## config.mk

```make
export PLATFORM = ihp-sg13g2
export DESIGN_NAME = fifo_serial_drain
export DESIGN_NICKNAME = d
export VERILOG_FILES = /design/src/rtl/fifo_serial_drain_pkg.sv /design/src/rtl/fifo_serial_drain_timer.sv /design/src/rtl/fifo_serial_drain.sv
export SDC_FILE = /design/constraint.sdc
export NUM_CORES = 1
export LEC_CHECK = 0
export BUFFER_PORTS_ARGS = -buffer_cell sg13g2_buf_2
export CAP_MARGIN = 20
export CORE_AREA = 20 20 83 86
export CTS_CLUSTER_SIZE = 5
export DETAILED_ROUTE_END_ITERATION = 8
export DIE_AREA = 0 0 103 106
export MAX_ROUTING_LAYER = Metal4
export PLACE_DENSITY = 0.66
export SETUP_SLACK_MARGIN = 0.1
export SLEW_MARGIN = 10
export SYNTH_ARGS = -nofsm -noshare
export SYNTH_HDL_FRONTEND = slang
export SYNTH_SLANG_ARGS = --single-unit
```

## constraint.sdc

```tcl
create_clock -name clk -period 2.3 [get_ports clk]
set_input_delay 0.345 -clock clk [delete_from_list [all_inputs] [get_ports clk]]
set_output_delay 0.345 -clock clk [all_outputs]
set_load 0.005 [all_outputs]
```

## src/rtl/fifo_serial_drain_pkg.sv

```systemverilog
// Shared definitions for the 4-deep FIFO, its writer and the serial drain.
package fifo_pkg;

    localparam int unsigned DATA_W_DEFAULT = 2;
    localparam int unsigned FIFO_DEPTH     = 4;

    typedef enum logic [2:0] {
        IDLE,
        POP,
        START,
        DATA,
        STOP
    } drain_state_e;

    // Counter width able to hold n-1; never narrower than one bit.
    function automatic int unsigned cnt_width(input int unsigned n);
        return (n <= 1) ? 1 : $clog2(n);
    endfunction

endpackage

```

## src/rtl/fifo_serial_drain_timer.sv

```systemverilog
// Loadable down-counter; tick marks the last cycle of the loaded period.
module bit_timer #(
    parameter int unsigned W = 2
) (
    input  logic         clk,
    input  logic         rst,
    input  logic         load,
    input  logic [W-1:0] value,
    output logic         tick
);

    logic [W-1:0] count;

    always_ff @(posedge clk or posedge rst) begin
        if (rst) begin
            count <= '0;
        end else if (load) begin
            count <= value;
        end else if (count != '0) begin
            count <= count - 1'b1;
        end
    end

    assign tick = (count == '0);

endmodule

```

## src/rtl/fifo_serial_drain.sv

```systemverilog
// Pops FIFO words one at a time and sends each as start / LSB-first data / stop on tx.
module fifo_serial_drain
    import fifo_pkg::*;
#(
    parameter int unsigned DATA_W       = DATA_W_DEFAULT,
    parameter int unsigned CLKS_PER_BIT = 4,
    parameter int unsigned STOP_BITS    = 1
) (
    input  logic              clk,
    input  logic              rst,
    input  logic              enable,
    input  logic              fifo_empty,
    input  logic [DATA_W-1:0] fifo_data,
    output logic              fifo_pop,
    output logic              tx,
    output logic              busy,
    output logic              frame_done,
    output logic [3:0]        word_count
);

    localparam int unsigned STOP_LEN = STOP_BITS * CLKS_PER_BIT;
    localparam int unsigned CW       = cnt_width(STOP_LEN);
    localparam int unsigned BW       = cnt_width(DATA_W + 1);
    localparam logic [BW-1:0] LAST_BIT = BW'(DATA_W - 1);

    drain_state_e      state, state_next;
    logic [DATA_W-1:0] shift, shift_next;
    logic [BW-1:0]     bit_idx, bit_idx_next;
    logic              tick, load, frame_end, tx_next;
    logic [CW-1:0]     load_value;

    bit_timer #(.W(CW)) u_timer (
        .clk   (clk),
        .rst   (rst),
        .load  (load),
        .value (load_value),
        .tick  (tick)
    );

    always_ff @(posedge clk or posedge rst) begin
        if (rst) begin
            state <= IDLE;
        end else begin
            state <= state_next;
        end
    end

    always_comb begin
        state_next   = state;
        shift_next   = shift;
        bit_idx_next = bit_idx;
        load         = 1'b0;
        load_value   = CW'(CLKS_PER_BIT - 1);
        frame_end    = 1'b0;
        case (state)
            IDLE: begin
                if (enable && !fifo_empty) begin
                    state_next = POP;
                end
            end
            POP: begin
                shift_next = fifo_data;
                load       = 1'b1;
                state_next = START;
            end
            START: begin
                if (tick) begin
                    load         = 1'b1;
                    bit_idx_next = '0;
                    state_next   = DATA;
                end
            end
            DATA: begin
                if (tick) begin
                    load = 1'b1;
                    if (bit_idx == LAST_BIT) begin
                        load_value = CW'(STOP_LEN - 1);
                        state_next = STOP;
                    end else begin
                        bit_idx_next = bit_idx + 1'b1;
                        shift_next   = shift >> 1;
                    end
                end
            end
            STOP: begin
                if (tick) begin
                    frame_end  = 1'b1;
                    state_next = (enable && !fifo_empty) ? POP : IDLE;
                end
            end
            default: state_next = IDLE;
        endcase
        // Line level is precomputed from the next state so tx comes straight off a flop.
        case (state_next)
            START:   tx_next = 1'b0;
            DATA:    tx_next = shift_next[0];
            default: tx_next = 1'b1;
        endcase
    end

    always_ff @(posedge clk or posedge rst) begin
        if (rst) begin
            shift      <= '0;
            bit_idx    <= '0;
            tx         <= 1'b1;
            fifo_pop   <= 1'b0;
            busy       <= 1'b0;
            frame_done <= 1'b0;
            word_count <= '0;
        end else begin
            shift      <= shift_next;
            bit_idx    <= bit_idx_next;
            tx         <= tx_next;
            fifo_pop   <= (state_next == POP);
            busy       <= (state_next != IDLE);
            frame_done <= frame_end;
            if (frame_end) begin
                word_count <= word_count + 1'b1;
            end
        end
    end

endmodule
```

---- Word level (Yosys, flattened, before mapping) ----
Cells that the tools add are included.
storage, ports and cells
  register bits ........................... 17
  memories ................................ 0
  bits in writable memories ............... 0
  memory bits (read-only) ................. 0
  latch bits .............................. 0
  input bits .............................. 6
cells by class
  shift operators ......................... 0
  eq/ne operators ......................... 11
  multipliers ............................. 0
  reduce and logical (&&, ||, !) cells .... 12
  $add $sub $neg .......................... 3
  $lt $le $gt $ge ......................... 0
  div/mod/pow operators ................... 0
  bitwise gates (word level) .............. 0
  mux-type cells .......................... 20
operators by type and width
  kind                   number
  $mux W3                5
  $pmux W3 S5            1
  $mux W2                7
  $eq A3 B2 Y1 const B   4
  $pmux W2 S2            2
  $reduce_bool A2 Y1     4
  $eq A3 B1 Y1 const B   2
  $ne A2 B2 Y1 const B   3
  $add A4 B1 Y4 const B  1
  $pmux W1 S2            2
  $reduce_and A4 Y1      1
  $eq A3 B3 Y1 const B   1
  $logic_not A3 Y1       1
  $mux W1                3
  $reduce_and A3 Y1      1
  $reduce_bool A3 Y1     1
  $add A2 B1 Y2 const B  1
  $eq A2 B1 Y1 const B   1
  $logic_not A2 Y1       1
  $reduce_or A2 Y1       1
  $sub A2 B1 Y2 const B  1
  $logic_and A1 B1 Y1    1
  $logic_not A1 Y1       1

---- Logic depth before layout (Yosys ltp) ----
Gate-level depths: netlist (run 1).
  word-level depth ........................ 7
  mapped depth ............................ 5

---- Modules after synthesis ----
Synthesis (run 1) repeated with hierarchy kept, for this count alone.
unflattened totals
  cell total of the unflattened synthesis .. 78
  area, all modules ....................... 1413.4 um^2
modules (own cells, without submodules)
  module             times used  area each (um^2)  cells each
  fifo_serial_drain  1           1253.7            68
  bit_timer          1           159.7             10

---- Worst setup path after synthesis (run 1) ----
OpenSTA, ideal clock, no wires.
  path kind ............................... register to register
  start point ............................. reg u_timer.count[0]
  end point ............................... reg tx
  arrival ................................. 0.745 ns
  required time ........................... 2.162 ns
  buffers on the path ..................... 1
  cell stages (with the launch flop) ...... 6
  path slack .............................. 1.416 ns
  library setup time ...................... 0.138 ns
  cells stage by stage .................... dfrbpq_1 -> or2_1 -> buf_4 -> nor4_2 -> o21ai_1 -> a221oi_1
on the way
  word-level cells in the longest chain between the ends .. 5
ends and longest elaborated chain
  what                               RTL line                                                                   text
  start: declaration                 fifo_serial_drain_timer.sv:12                                              logic [W-1:0] count;
  start signal: assignment           fifo_serial_drain_timer.sv:18                                              count <= value;
  start signal: assignment           fifo_serial_drain_timer.sv:20                                              count <= count - 1'b1;
  $logic_not A2 Y1 (*)               fifo_serial_drain_timer.sv:24                                              assign tick = (count == '0);
  $mux W3, on equally long branches  fifo_serial_drain.sv:86, fifo_serial_drain.sv:67, fifo_serial_drain.sv:74
  $pmux W3 S5                        fifo_serial_drain.sv:55                                                    case (state)
  $eq A3 B2 Y1                       fifo_serial_drain.sv:94                                                    case (state_next)
  $pmux W1 S2 (*)                    fifo_serial_drain.sv:94
  end signal: assignment             fifo_serial_drain.sv:113                                                   tx <= tx_next;
  end: declaration                   fifo_serial_drain.sv:15                                                    output logic tx,
Every way passes the cells marked *; elsewhere a longest branch is shown, timed or not. The select of a mux whose other input is x is not followed.
A chain may end at the register's enable or synchronous reset.

---- Worst setup path after layout (run 1) ----
  start point ............................. reg u_timer.count[1]
  end point ............................... reg tx
The elaborated chain is that of the path after synthesis.

==> Implementation_results.wiki, run 1 <==
{| class="wikitable"
! Metric !! Value
|-
| Result of the run || completed
|-
| Post-Synthesis Cells || 76
|-
| Aggregate global-route resource usage || between 4 and 5%
|-
| Power per cell area || 588 nW/um2
|-
| Cell types with the largest area share after synthesis || dfrbpq_1 (58%), o21ai_1 (4.5%), nand2_1 (3.6%)
|-
| Post-CTS Repair Setup Buffers || 0
|-
| Total of endpoints with negative setup slack in the final report || 0
|-
| Crit path cell chain || or2_1, nor4_2, o21ai_1, a221oi_1
|-
| Number of nets with antenna violations after detailed routing || 0
|-
| Sequential-to-total area share from yosys stat || 58.5%
|-
| H-Tree Level Count || 2
|-
| DRC violations left || 0
|-
| Fraction of final layout cells with drive strength greater than 1 || between 20% and 30%
|-
| Die extent in y || about 110 um
|-
| Floorplan core area || between 3000 and 4000 um2
|-
| Number of cells on the worst hold path || 1
|-
| Beginning of the worst register-to-register path || u_timer.count[1]
|-
| Endpoint type of the worst setup path || flip-flop
|-
| Arrival time at the worst endpoint || about 1.1 ns
|-
| Max-fanout violation count || 0
|-
| Global route total overflow || 0
|-
| Family of cells with the greatest summed delay on the critical path || simple AND/OR/NAND/NOR gates
|-
| Final Routed Wirelength || 2240 um
|-
| Largest net degree at the start of global routing || 9
|-
| Vias || just under 600
|-
| Number of global-route vias before repair || 590
|-
| Startpoint of the lowest-slack hold path || word_count[3]
|-
| Clock transition at the registers of the reported paths || 0.06 ns
|-
| Number of storage elements in the synthesis netlist || 17
|-
| Initial detailed-routing violation count || 39
|-
| Crit path buf inv count || 0
|-
| Die ar. || ~11000 um2
|-
| Mean number of vias per cell || 5.95
|-
| Number of distinct standard cells referenced by the synthesized netlist || 24
|-
| Post-Syn Area per Cell || about 19 um2
|-
| Number of I/O pins || 14
|-
| Overall power after layout || ~940 uW
|-
| Startpoint types || flip-flop
|-
| Worst clock skew || ~0.0068 ns
|-
| Clock net sink count || 17
|-
| Top cell type by total area after synthesis || dfrbpq_1
|-
| Worst hold margin || ~0.3 ns
|-
| Total number of yosys warnings || 1
|-
| Register-to-register setup slack || ~1.3 ns
|-
| CP max FO || 8
|-
| Top-area cell type share of the netlist area || between 50% and 60%
|-
| Floorplan row count || 16
|-
| Number of antenna violations at the first check in global routing || 0
|-
| End point of the most critical hold path || word_count[3]
|-
| Number of antenna repair diodes || 0
|-
| Maximum frequency from static timing analysis || just under 1000 MHz
|-
| DR WL/cell || 22.8 um
|-
| Resized Gates After CTS || 0
|-
| Max-cap viol count || 0
|-
| Type of the worst setup path || flip-flop to flip-flop
|-
| CTS Root Buffer Type || buf_2
|-
| Synth Net Count || around 80
|-
| Leakage || 143 nW
|-
| Rel. slew slack || 91.0%
|-
| Post-CTS Hold Fix Bufs || 0
|-
| RD Place Congestion || 0.574
|-
| Width of the die || ~100 um
|-
| Transition time at the pin with the least slew margin || approximately 0.23 ns
|-
| Class of the tightest hold or removal check || flip-flop to flip-flop
|-
| Peak supply drop || between 10 and 15 mV
|-
| Core Util, Final || 42.3%
|-
| Initial core utilization || 37.7%
|-
| Longest individual stage delay on the worst path || around 0.22 ns
|-
| Layout overhead on the synthesized area || 12.0%
|-
| Final total negative setup slack || 0 ns
|-
| Total count of hold-check failures in the final report || 0
|-
| Cell with the largest stage delay on the worst path || dfrbpq_1
|-
| Shortest period the worst path allows || 1.04 ns
|-
| Number of iterations in the first detailed-routing pass || 4
|-
| Number of buffers inserted by port buffering || 13
|-
| Unrepaired setup endpoints after global routing || false
|-
| Reg2Reg Capture Point || tx
|-
| Final count of pins violating max slew || 0
|-
| Layout fillers || approximately 230
|-
| CTS tree || built
|-
| Global-route wire length before repair || around 3600 um
|-
| Clock latency reported for the late side of the worst-skew pair || roughly 0.18 ns
|-
| Total clock buffers created by CTS || 5
|-
| Worst Reg-to-Reg Cells || 4
|-
| Largest buffer count on any clock path || 2
|-
| HPWL after detailed placement || 1710 um
|-
| Required time at the worst-slack endpoint || 2.35 ns
|-
| Tap cell instance count || 0
|-
| Post-route clock period utilization || 45.3%
|-
| NumNets Final || 103
|-
| Area of the mapped netlist || 1420 um2
|}
[cell families after synthesis]
group / count (synthesis) / synth area share, %
buffers and inverters: 9 / 4.97
XOR/XNOR: 4 / 4.08
flip-flops: 17 / 58.5
AO/OA/AOI/OAI: 14 / 9.55
AND/OR/NAND/NOR: 30 / 20.3
multiplexers: 2 / 2.68
[worst reg2reg max path: stages, from the launching register on]
cell and delay [ns]:
dfrbpq_1 0.22, or2_1 0.21, nor4_2 0.21, o21ai_1 0.13
a221oi_1 0.14
[cells in the mapped netlist]
cell / n
inv_1: 6
o21ai_1: 7
dfrbpq_1: 17
nor2_1: 3
or2_1: 2
nand4_1: 2
and2_1: 2
and3_1: 1
mux2_1: 1
nor2b_1: 4
buf_4: 2
a221oi_1: 1
xnor2_1: 3
nand2_1: 7
mux2_2: 1
nand2b_1: 2
nand3_1: 3
nand3b_1: 2
a21oi_1: 5
or4_2: 1
a21o_1: 1
buf_2: 1
xor2_1: 1
nor4_2: 1
[state kept, by name (all words and copies together) (netlist names)]
signal	cells
bit_idx	2
busy	1
fifo_pop	1
frame_done	1
shift	2
state	3
tx	1
u_timer.count	2
word_count	4
[report_power, final]
part | switching, mW | internal, mW
clock | 0.0663 | 0.0471
sequential | 0.0511 | 0.529
combinational | 0.127 | 0.116
[worst max path at each step]
stage	slack (ns)	depth (start not counted)	from	endpoint
after CTS	1.27	4	u_timer.count[1]	tx
final	1.26	4	u_timer.count[1]	tx
after global routing	1.16	4	u_timer.count[1]	tx
after global placement	1.20	4	rst	fifo_pop
after detailed placement	1.19	4	rst	fifo_pop
after floorplan	1.42	5	u_timer.count[0]	tx
[through the flow]
stage | instance area [um2] | setup slack, ns | cells
after floorplan | 1420 | 1.42 | 76
after global placement | 1530 | 1.20 | 90
after detailed placement | 1530 | 1.19 | 90
after CTS | 1590 | 1.27 | 98
after global routing | 1590 | 1.16 | 98
final | 1590 | 1.26 | 98
[cells in the final DEF, fill, tap and decap left out, drive strengths merged, types with 3 or more instances in the layout]
| cell | n |
|---|---|
| a21oi | 5 |
| buf | 22 |
| dfrbpq | 17 |
| inv | 9 |
| nand2 | 7 |
| nand3 | 3 |
| nor2 | 3 |
| nor2b | 4 |
| o21ai | 7 |
| xnor2 | 3 |
[final cells by class]
type / instances / area (um2) / share of cell area [%]
clock buffer: 5 / 45.4 / 2.84
clock inverter: 3 / 16.3 / 1.02
inverter: 6 / 32.7 / 2.05
multi-input combinational: 50 / 521 / 32.7
sequential: 17 / 833 / 52.2
timing repair buffer: 17 / 147 / 9.21
[per-layer routing]
metal	routed length [um]	share of wire, %	GRT usage, %
Metal5	0	0	-
Metal4	60	2.7	0
Metal3	907	41	4.67
Metal2	1270	57	8.74
Note: power is estimated with default switching activity, not from simulation.
==> run 2, diff against run 1 <==
Clock period 2.3 ns to 1 ns, I/O delays scaled along.
==> run 2 against run 1 <==
Design area increased by 6.3%. Sequential share of layout area is 2.8 points lower. Total power increased by 140%. Die area unchanged. Highest routed layer unchanged. Critical endpoint unchanged. Critical path depth stayed put. Largest power group unchanged. Fmax up 15%. Clock skew grew 0.0026 ns. Non-clock buffer count rose by 11. Count of clock-buffer cells in the layout unchanged. Final cell count increased by 11%.
==> Implementation_results.wiki, run 2 (synthesized netlist as in run 1, its figures left out) <==
{| class="wikitable"
! Metric !! Value
|-
| Max-fanout violation count || 0 (unchanged)
|-
| Leakage || 137 nW (-3.9%)
|-
| Required time at the worst-slack endpoint || 1.05 ns (-1.30 ns)
|-
| Number of I/O pins || 14 (unchanged)
|-
| H-Tree Level Count || 2 (unchanged)
|-
| Number of antenna violations at the first check in global routing || 0 (unchanged)
|-
| CTS Root Buffer Type || buf_2
|-
| Initial detailed-routing violation count || 68 (+74%)
|-
| DRC violations left || 0 (unchanged)
|-
| Routed length on Metal3 || 953 um (+5.1%)
|-
| Floorplan row count || 16 (unchanged)
|-
| Layout fillers || 233 (-0.43%)
|-
| Aggregate global-route resource usage || 4.68% (+0.19 points)
|-
| Vias || 621 (+6.5%)
|-
| Number of buffers inserted by port buffering || 13 (unchanged)
|-
| NumNets Final || 114 (+11%)
|-
| Largest net degree at the start of global routing || 9 (unchanged)
|-
| Total count of hold-check failures in the final report || 0 (unchanged)
|-
| Global route total overflow || 0 (unchanged)
|-
| Initial core utilization || 37.7% (unchanged)
|-
| Number of nets with antenna violations after detailed routing || 0 (unchanged)
|-
| Width of the die || 103 um (unchanged)
|-
| Max FFs per register || 4 (unchanged)
|-
| Maximum frequency from static timing analysis || 1110 MHz (+15%)
|-
| Endpoint type of the worst setup path || flip-flop
|-
| Most common cell after layout, fill and taps aside || buf_2
|-
| Final total negative setup slack || 0 ns (unchanged)
|-
| Fraction of final layout cells with drive strength greater than 1 || 28.4% (+7.0 points)
|-
| Max-cap viol count || 0 (unchanged)
|-
| Tap cell instance count || 0 (unchanged)
|-
| CTS tree || built
|-
| Number of iterations in the first detailed-routing pass || 4 (unchanged)
|-
| Length of routed Metal4 wiring || 110 um (+83%)
|-
| Global-route wire length before repair || 3820 um (+6.0%)
|-
| Die ar. || 10900 um2 (unchanged)
|-
| Shortest period the worst path allows || 0.903 ns (-0.139 ns)
|-
| Area of all placed cells without fillers || 1690 um2 (+6.3%)
|-
| Total clock buffers created by CTS || 5 (unchanged)
|-
| Result of the run || completed
|-
| Peak supply drop || 7.34 mV (-34%)
|-
| Register containing the most flip-flops in the final layout || word_count
|-
| Top Registers || word_count (4), state (3)
|-
| CP max FO || 5 (-3)
|-
| Number of placed instances, taps included || 97 (+7.8%)
|-
| Layout overhead on the synthesized area || 19.0%
|-
| Most used cells in the layout excluding fill and tap cells || buf_2 (21), dfrbpq_1 (14), buf_1 (12)
|-
| Transition time at the pin with the least slew margin || 0.169 ns (-0.0572 ns)
|-
| Number of antenna repair diodes || 0 (unchanged)
|-
| Seq. cell area || 838 um2 (+0.65%)
|-
| Mean number of vias per cell || 5.70 (-4.2%)
|-
| Number of global-route vias before repair || 621 (+5.3%)
|-
| Total of endpoints with negative setup slack in the final report || 0 (unchanged)
|-
| Worst clock skew || 0.00936 ns (+0.00258 ns)
|-
| Floorplan core area || 3770 um2 (unchanged)
|-
| Area taken by multi-input logic gates || 530 um2 (+1.7%)
|-
| Instance area at placement || 1590 um2 (+3.4%)
|-
| DR WL/cell || 21.9 um (-4.1%)
|-
| Class of the tightest hold or removal check || input port to flip-flop
|-
| Power per cell area || 1340 nW/um2 (+130%)
|-
| Final count of pins violating max slew || 0 (unchanged)
|-
| Final Routed Wirelength || 2390 um (+6.6%)
|-
| Startpoint types || flip-flop
|-
| Type of the worst setup path || flip-flop to flip-flop
|-
| Clock transition at the registers of the reported paths || 0.06 ns (about the same)
|-
| Beginning of the worst register-to-register path || u_timer.count[0]
|-
| RD Place Congestion || 0.578 (+0.59%)
|-
| Largest buffer count on any clock path || 2 (unchanged)
|-
| Die extent in y || 106 um (unchanged)
|-
| Rel. slew slack || 93.3% (+2.3 points)
|-
| Number of standard cells in the layout, taps in and fillers out || 109 (+11%)
|-
| Clock latency reported for the late side of the worst-skew pair || 0.19 ns (about the same)
|-
| Clock net sink count || 17 (unchanged)
|-
| HPWL after detailed placement || 1780 um (+3.7%)
|-
| Startpoint of the lowest-slack hold path || fifo_data[1]
|-
| Metal2 wire length || 1320 um (+4.0%)
|-
| Post-route clock period utilization || 90.3% (+45 points)
|-
| Arrival time at the worst endpoint || 0.95 ns (-0.15 ns)
|-
| Launch point of the worst path || u_timer.count[0]
|-
| Unrepaired setup endpoints after global routing || true
|}
==> run 2: layer usage <==
metal | up-vias | track usage, % | part of all wire [%]
Metal5 | - | - | 0
Metal4 | 0 | 0.0920 | 4.6
Metal3 | 22 | 4.84 | 40
Metal2 | 267 | 9.06 | 55
Metal1 | 332 | - | -
==> run 2: final timing paths <==
| path | end | slack [ns] | depth (start not counted) |
|---|---|---|---|
| min reg2reg | word_count[3] | 0.30 | 1 |
| max | tx | 0.1 | 4 |
| min | shift[1] | 0.14 | 2 |
| max in group asynchronous | word_count[2] | 0.49 | 3 |
| max reg2reg | tx | 0.1 | 4 |
| min in group asynchronous | u_timer.count[1] | 0.29 | 2 |
==> run 2: cell type report <==
class	count	area share, %
inverter	6	1.93
clock buffer	5	2.68
clock inverter	3	0.964
multi-input combinational	50	31.3
sequential	17	49.5
timing repair buffer	28	13.7
==> run 2: power breakdown <==
group / total [mW] / internal, mW / switching [mW]
registers: 1.33 / 1.23 / 0.105
clock network: 0.275 / 0.109 / 0.166
logic: 0.658 / 0.335 / 0.323
total: 2.27 / 1.67 / 0.595
==> run 2: through the flow <==
stage | power, mW | hold WS [ns] | util, % | setup WS [ns]
final | 2.27 | 0.136 | 44.9 | 0.0968
after global routing | 2.42 | 0.108 | 44.9 | 0.00887
after CTS | 2.24 | 0.129 | 44.0 | 0.0996
after detailed placement | 1.94 | 0.283 | 42.0 | 0.0554
after global placement | 1.93 | 0.272 | 42.0 | 0.0545
after floorplan | 1.75 | 0.268 | - | 0.116
==> run 2: timing repair <==
item                       in CTS  in global routing
pin swaps                       3                  7
cloned                          0                  0
hold buffers                    0                  0
setup endpoints to repair       4                 10
setup buffers                   1                  3
resized for setup               3                  6
==> run 2: worst max-delay path, stage by stage (launching register included) <==
cell      delay [ns]
dfrbpq_2        0.21
or2_2           0.16
o21ai_1         0.09
nand4_1         0.14
a221oi_1        0.15
==> run 3, diff against run 2 <==
Settings changed: BUFFER_PORTS_ARGS -buffer_cell sg13g2_buf_2 to not set, CTS_CLUSTER_SIZE 5 to 7, DONT_BUFFER_PORTS set to 1, PLACE_DENSITY 0.66 to 0.61.
==> run 3 against run 2 <==
Flip-flop and latch count unchanged. Clock power shrank 5%. Combinational power rose by 6.1%. Utilization shrank 1.7 points. Sequential power barely moved. Largest power group unchanged. Register-to-register slack got worse by 0.03 ns. Fmax decreased by 3.6%. Routed wire length grew 3.4%. Largest cell class unchanged. First-iteration DRC count is 49% lower. Count of clock-buffer cells in the layout unchanged. Global-route usage up 0.22 points. Total power grew 1.8%.
==> Implementation_results.wiki, run 3 (synthesized netlist as in run 1, its figures left out) <==
{| class="wikitable"
! Metric !! Value
|-
| RD Place Congestion || 0.576 (-0.29%)
|-
| Width of the die || 103 um (unchanged)
|-
| Number of nets with antenna violations after detailed routing || 0 (unchanged)
|-
| Crit path cell chain || buf_1, nor2b_1, nand3b_1, nand4_1, a221oi_1
|-
| Fraction of final layout cells with drive strength greater than 1 || 23.2% (-5.2 points)
|-
| Result of the run || completed
|-
| Reg2Reg Capture Point || tx
|-
| NumNets Final || 104 (-8.8%)
|-
| Type of the worst setup path || flip-flop to flip-flop
|-
| Max FFs per register || 4 (unchanged)
|-
| Power per cell area || 1410 nW/um2 (+5.7%)
|-
| Number of I/O pins || 14 (unchanged)
|-
| Maximum frequency from static timing analysis || 1070 MHz (-3.6%)
|-
| CTS tree || built
|-
| Rel. slew slack || 91.1% (-2.1 points)
|-
| Number of antenna repair diodes || 0 (unchanged)
|-
| Longest individual stage delay on the worst path || 0.22 ns (about the same)
|-
| Tap cell instance count || 0 (unchanged)
|-
| Required time at the worst-slack endpoint || 1.04 ns (about the same)
|-
| Most common cell after layout, fill and taps aside || buf_1
|-
| Total clock buffers created by CTS || 5 (unchanged)
|-
| Crit path buf inv count || 1 (+1)
|-
| Number of global-route vias before repair || 633 (+1.9%)
|-
| Number of buffers inserted by port buffering || 0 (-13)
|-
| Floorplan core area || 3770 um2 (unchanged)
|-
| Largest net degree at the start of global routing || 9 (unchanged)
|-
| Initial detailed-routing violation count || 35 (-49%)
|-
| DRC violations left || 0 (unchanged)
|-
| Number of iterations in the first detailed-routing pass || 4 (unchanged)
|-
| Top Registers || word_count (4), state (3)
|-
| Final total negative setup slack || 0 ns (unchanged)
|-
| Transition time at the pin with the least slew margin || 0.223 ns (+0.0537 ns)
|-
| Global-route wire length before repair || 3920 um (+2.6%)
|-
| Startpoint types || flip-flop
|-
| Max-fanout violation count || 0 (unchanged)
|-
| Endpoint type of the worst setup path || flip-flop
|-
| Initial core utilization || 37.7% (unchanged)
|-
| CP max FO || 4 (-1)
|-
| Number of antenna violations at the first check in global routing || 0 (unchanged)
|-
| Die extent in y || 106 um (unchanged)
|-
| Peak supply drop || 9.67 mV (+32%)
|-
| CTS Root Buffer Type || buf_2
|-
| Class of the tightest hold or removal check || input port to flip-flop
|-
| Clock transition at the registers of the reported paths || 0.06 ns (about the same)
|-
| Post-CTS Hold Fix Bufs || 0 (unchanged)
|-
| Beginning of the worst register-to-register path || state[0]
|-
| HPWL after detailed placement || 1710 um (-4.1%)
|-
| Largest buffer count on any clock path || 2 (unchanged)
|-
| Floorplan row count || 16 (unchanged)
|-
| Arrival time at the worst endpoint || 0.97 ns (+0.02 ns)
|-
| Clock latency reported for the late side of the worst-skew pair || 0.19 ns (about the same)
|-
| DR WL/cell || 24.9 um (+14%)
|-
| Shortest period the worst path allows || 0.937 ns (+0.0341 ns)
|-
| H-Tree Level Count || 2 (unchanged)
|-
| Startpoint of the lowest-slack hold path || fifo_data[1]
|-
| Final Routed Wirelength || 2470 um (+3.4%)
|-
| Die ar. || 10900 um2 (unchanged)
|-
| Leakage || 140 nW (+2.3%)
|-
| Aggregate global-route resource usage || 4.90% (+0.22 points)
|-
| Vias || 612 (-1.4%)
|-
| Worst clock skew || 0.0102 ns (+0.000872 ns)
|-
| Crit path setup slack, layout || 0.0627 ns (-0.0341 ns)
|-
| Most used cells in the layout excluding fill and tap cells || buf_1 (14), dfrbpq_1 (13), inv_1 (8)
|-
| Post-route clock period utilization || 93.7% (+3.4 points)
|-
| Total count of hold-check failures in the final report || 0 (unchanged)
|-
| Max-cap viol count || 0 (unchanged)
|-
| Register containing the most flip-flops in the final layout || word_count
|-
| Global route total overflow || 0 (unchanged)
|-
| End point of the most critical hold path || shift[1]
|-
| Register-to-register setup slack || 0.06 ns (-0.03 ns)
|-
| Clock net sink count || 17 (unchanged)
|-
| Total of endpoints with negative setup slack in the final report || 0 (unchanged)
|-
| Worst Reg-to-Reg Cells || 5 (+1)
|-
| Final count of pins violating max slew || 0 (unchanged)
|-
| Worst slack after detailed placement || 0.0696 ns (+0.0143 ns)
|-
| Family of cells with the greatest summed delay on the critical path || simple AND/OR/NAND/NOR gates
|-
| Unrepaired setup endpoints after global routing || true
|-
| Cell with the largest stage delay on the worst path || dfrbpq_1
|-
| Layout overhead on the synthesized area || 14.5%
|-
| Mean number of vias per cell || 6.18 (+8.5%)
|-
| Number of cells on the worst hold path || 1 (-1)
|}
run 3: how the worst max path moves through the flow:
stage	end	from	depth (start not counted)
5_1_grt	tx	u_timer.count[1]	4
3_5_place_dp	tx	u_timer.count[0]	4
2_1_floorplan	tx	u_timer.count[0]	5
3_3_place_gp	tx	u_timer.count[0]	4
4_1_cts	tx	u_timer.count[1]	4
6_report	tx	state[0]	5
run 3: metrics by stage:
step	util, %	power [mW]	hold WS (ns)	instance area [um2]	std cells
global route	43.2	2.44	0.0426	1630	99
detailed placement	38.7	1.87	0.276	1460	83
finish	43.2	2.31	0.0731	1630	99
CTS	41.3	2.19	0.0650	1560	94
global placement	38.7	1.87	0.276	1460	83
floorplan	-	1.75	0.268	1420	76
run 3: final cells by class:
cell class / count / area, um2
clock buffer: 5 / 45.4
clock inverter: 3 / 16.3
fill: 233 / 2140
inverter: 6 / 34.5
multi-input combinational: 50 / 537
sequential: 17 / 840
timing repair buffer: 18 / 158
run 3: per-layer routing:
layer | track usage, % | vias up | wire length [um] | part of all wire, %
Metal5 | - | - | 0 | 0
Metal4 | 0 | 0 | 42 | 1.7
Metal3 | 4.84 | 8 | 966 | 39
Metal2 | 9.89 | 291 | 1460 | 59
Metal1 | - | 313 | - | -
run 3: what timing repair did:
| item | in CTS | in global routing |
|---|---|---|
| setup buffers | 3 | 5 |
| endpoints found under the setup margin | 4 | 10 |
| hold endpoints to repair | 0 | 0 |
| pin swaps | 6 | 1 |
| gates resized for setup | 6 | 10 |
run 3: power breakdown:
group          internal [mW]  total [mW]  switching [mW]
registers               1.23        1.35           0.114
clock network          0.108       0.262           0.154
logic                  0.349       0.698           0.349
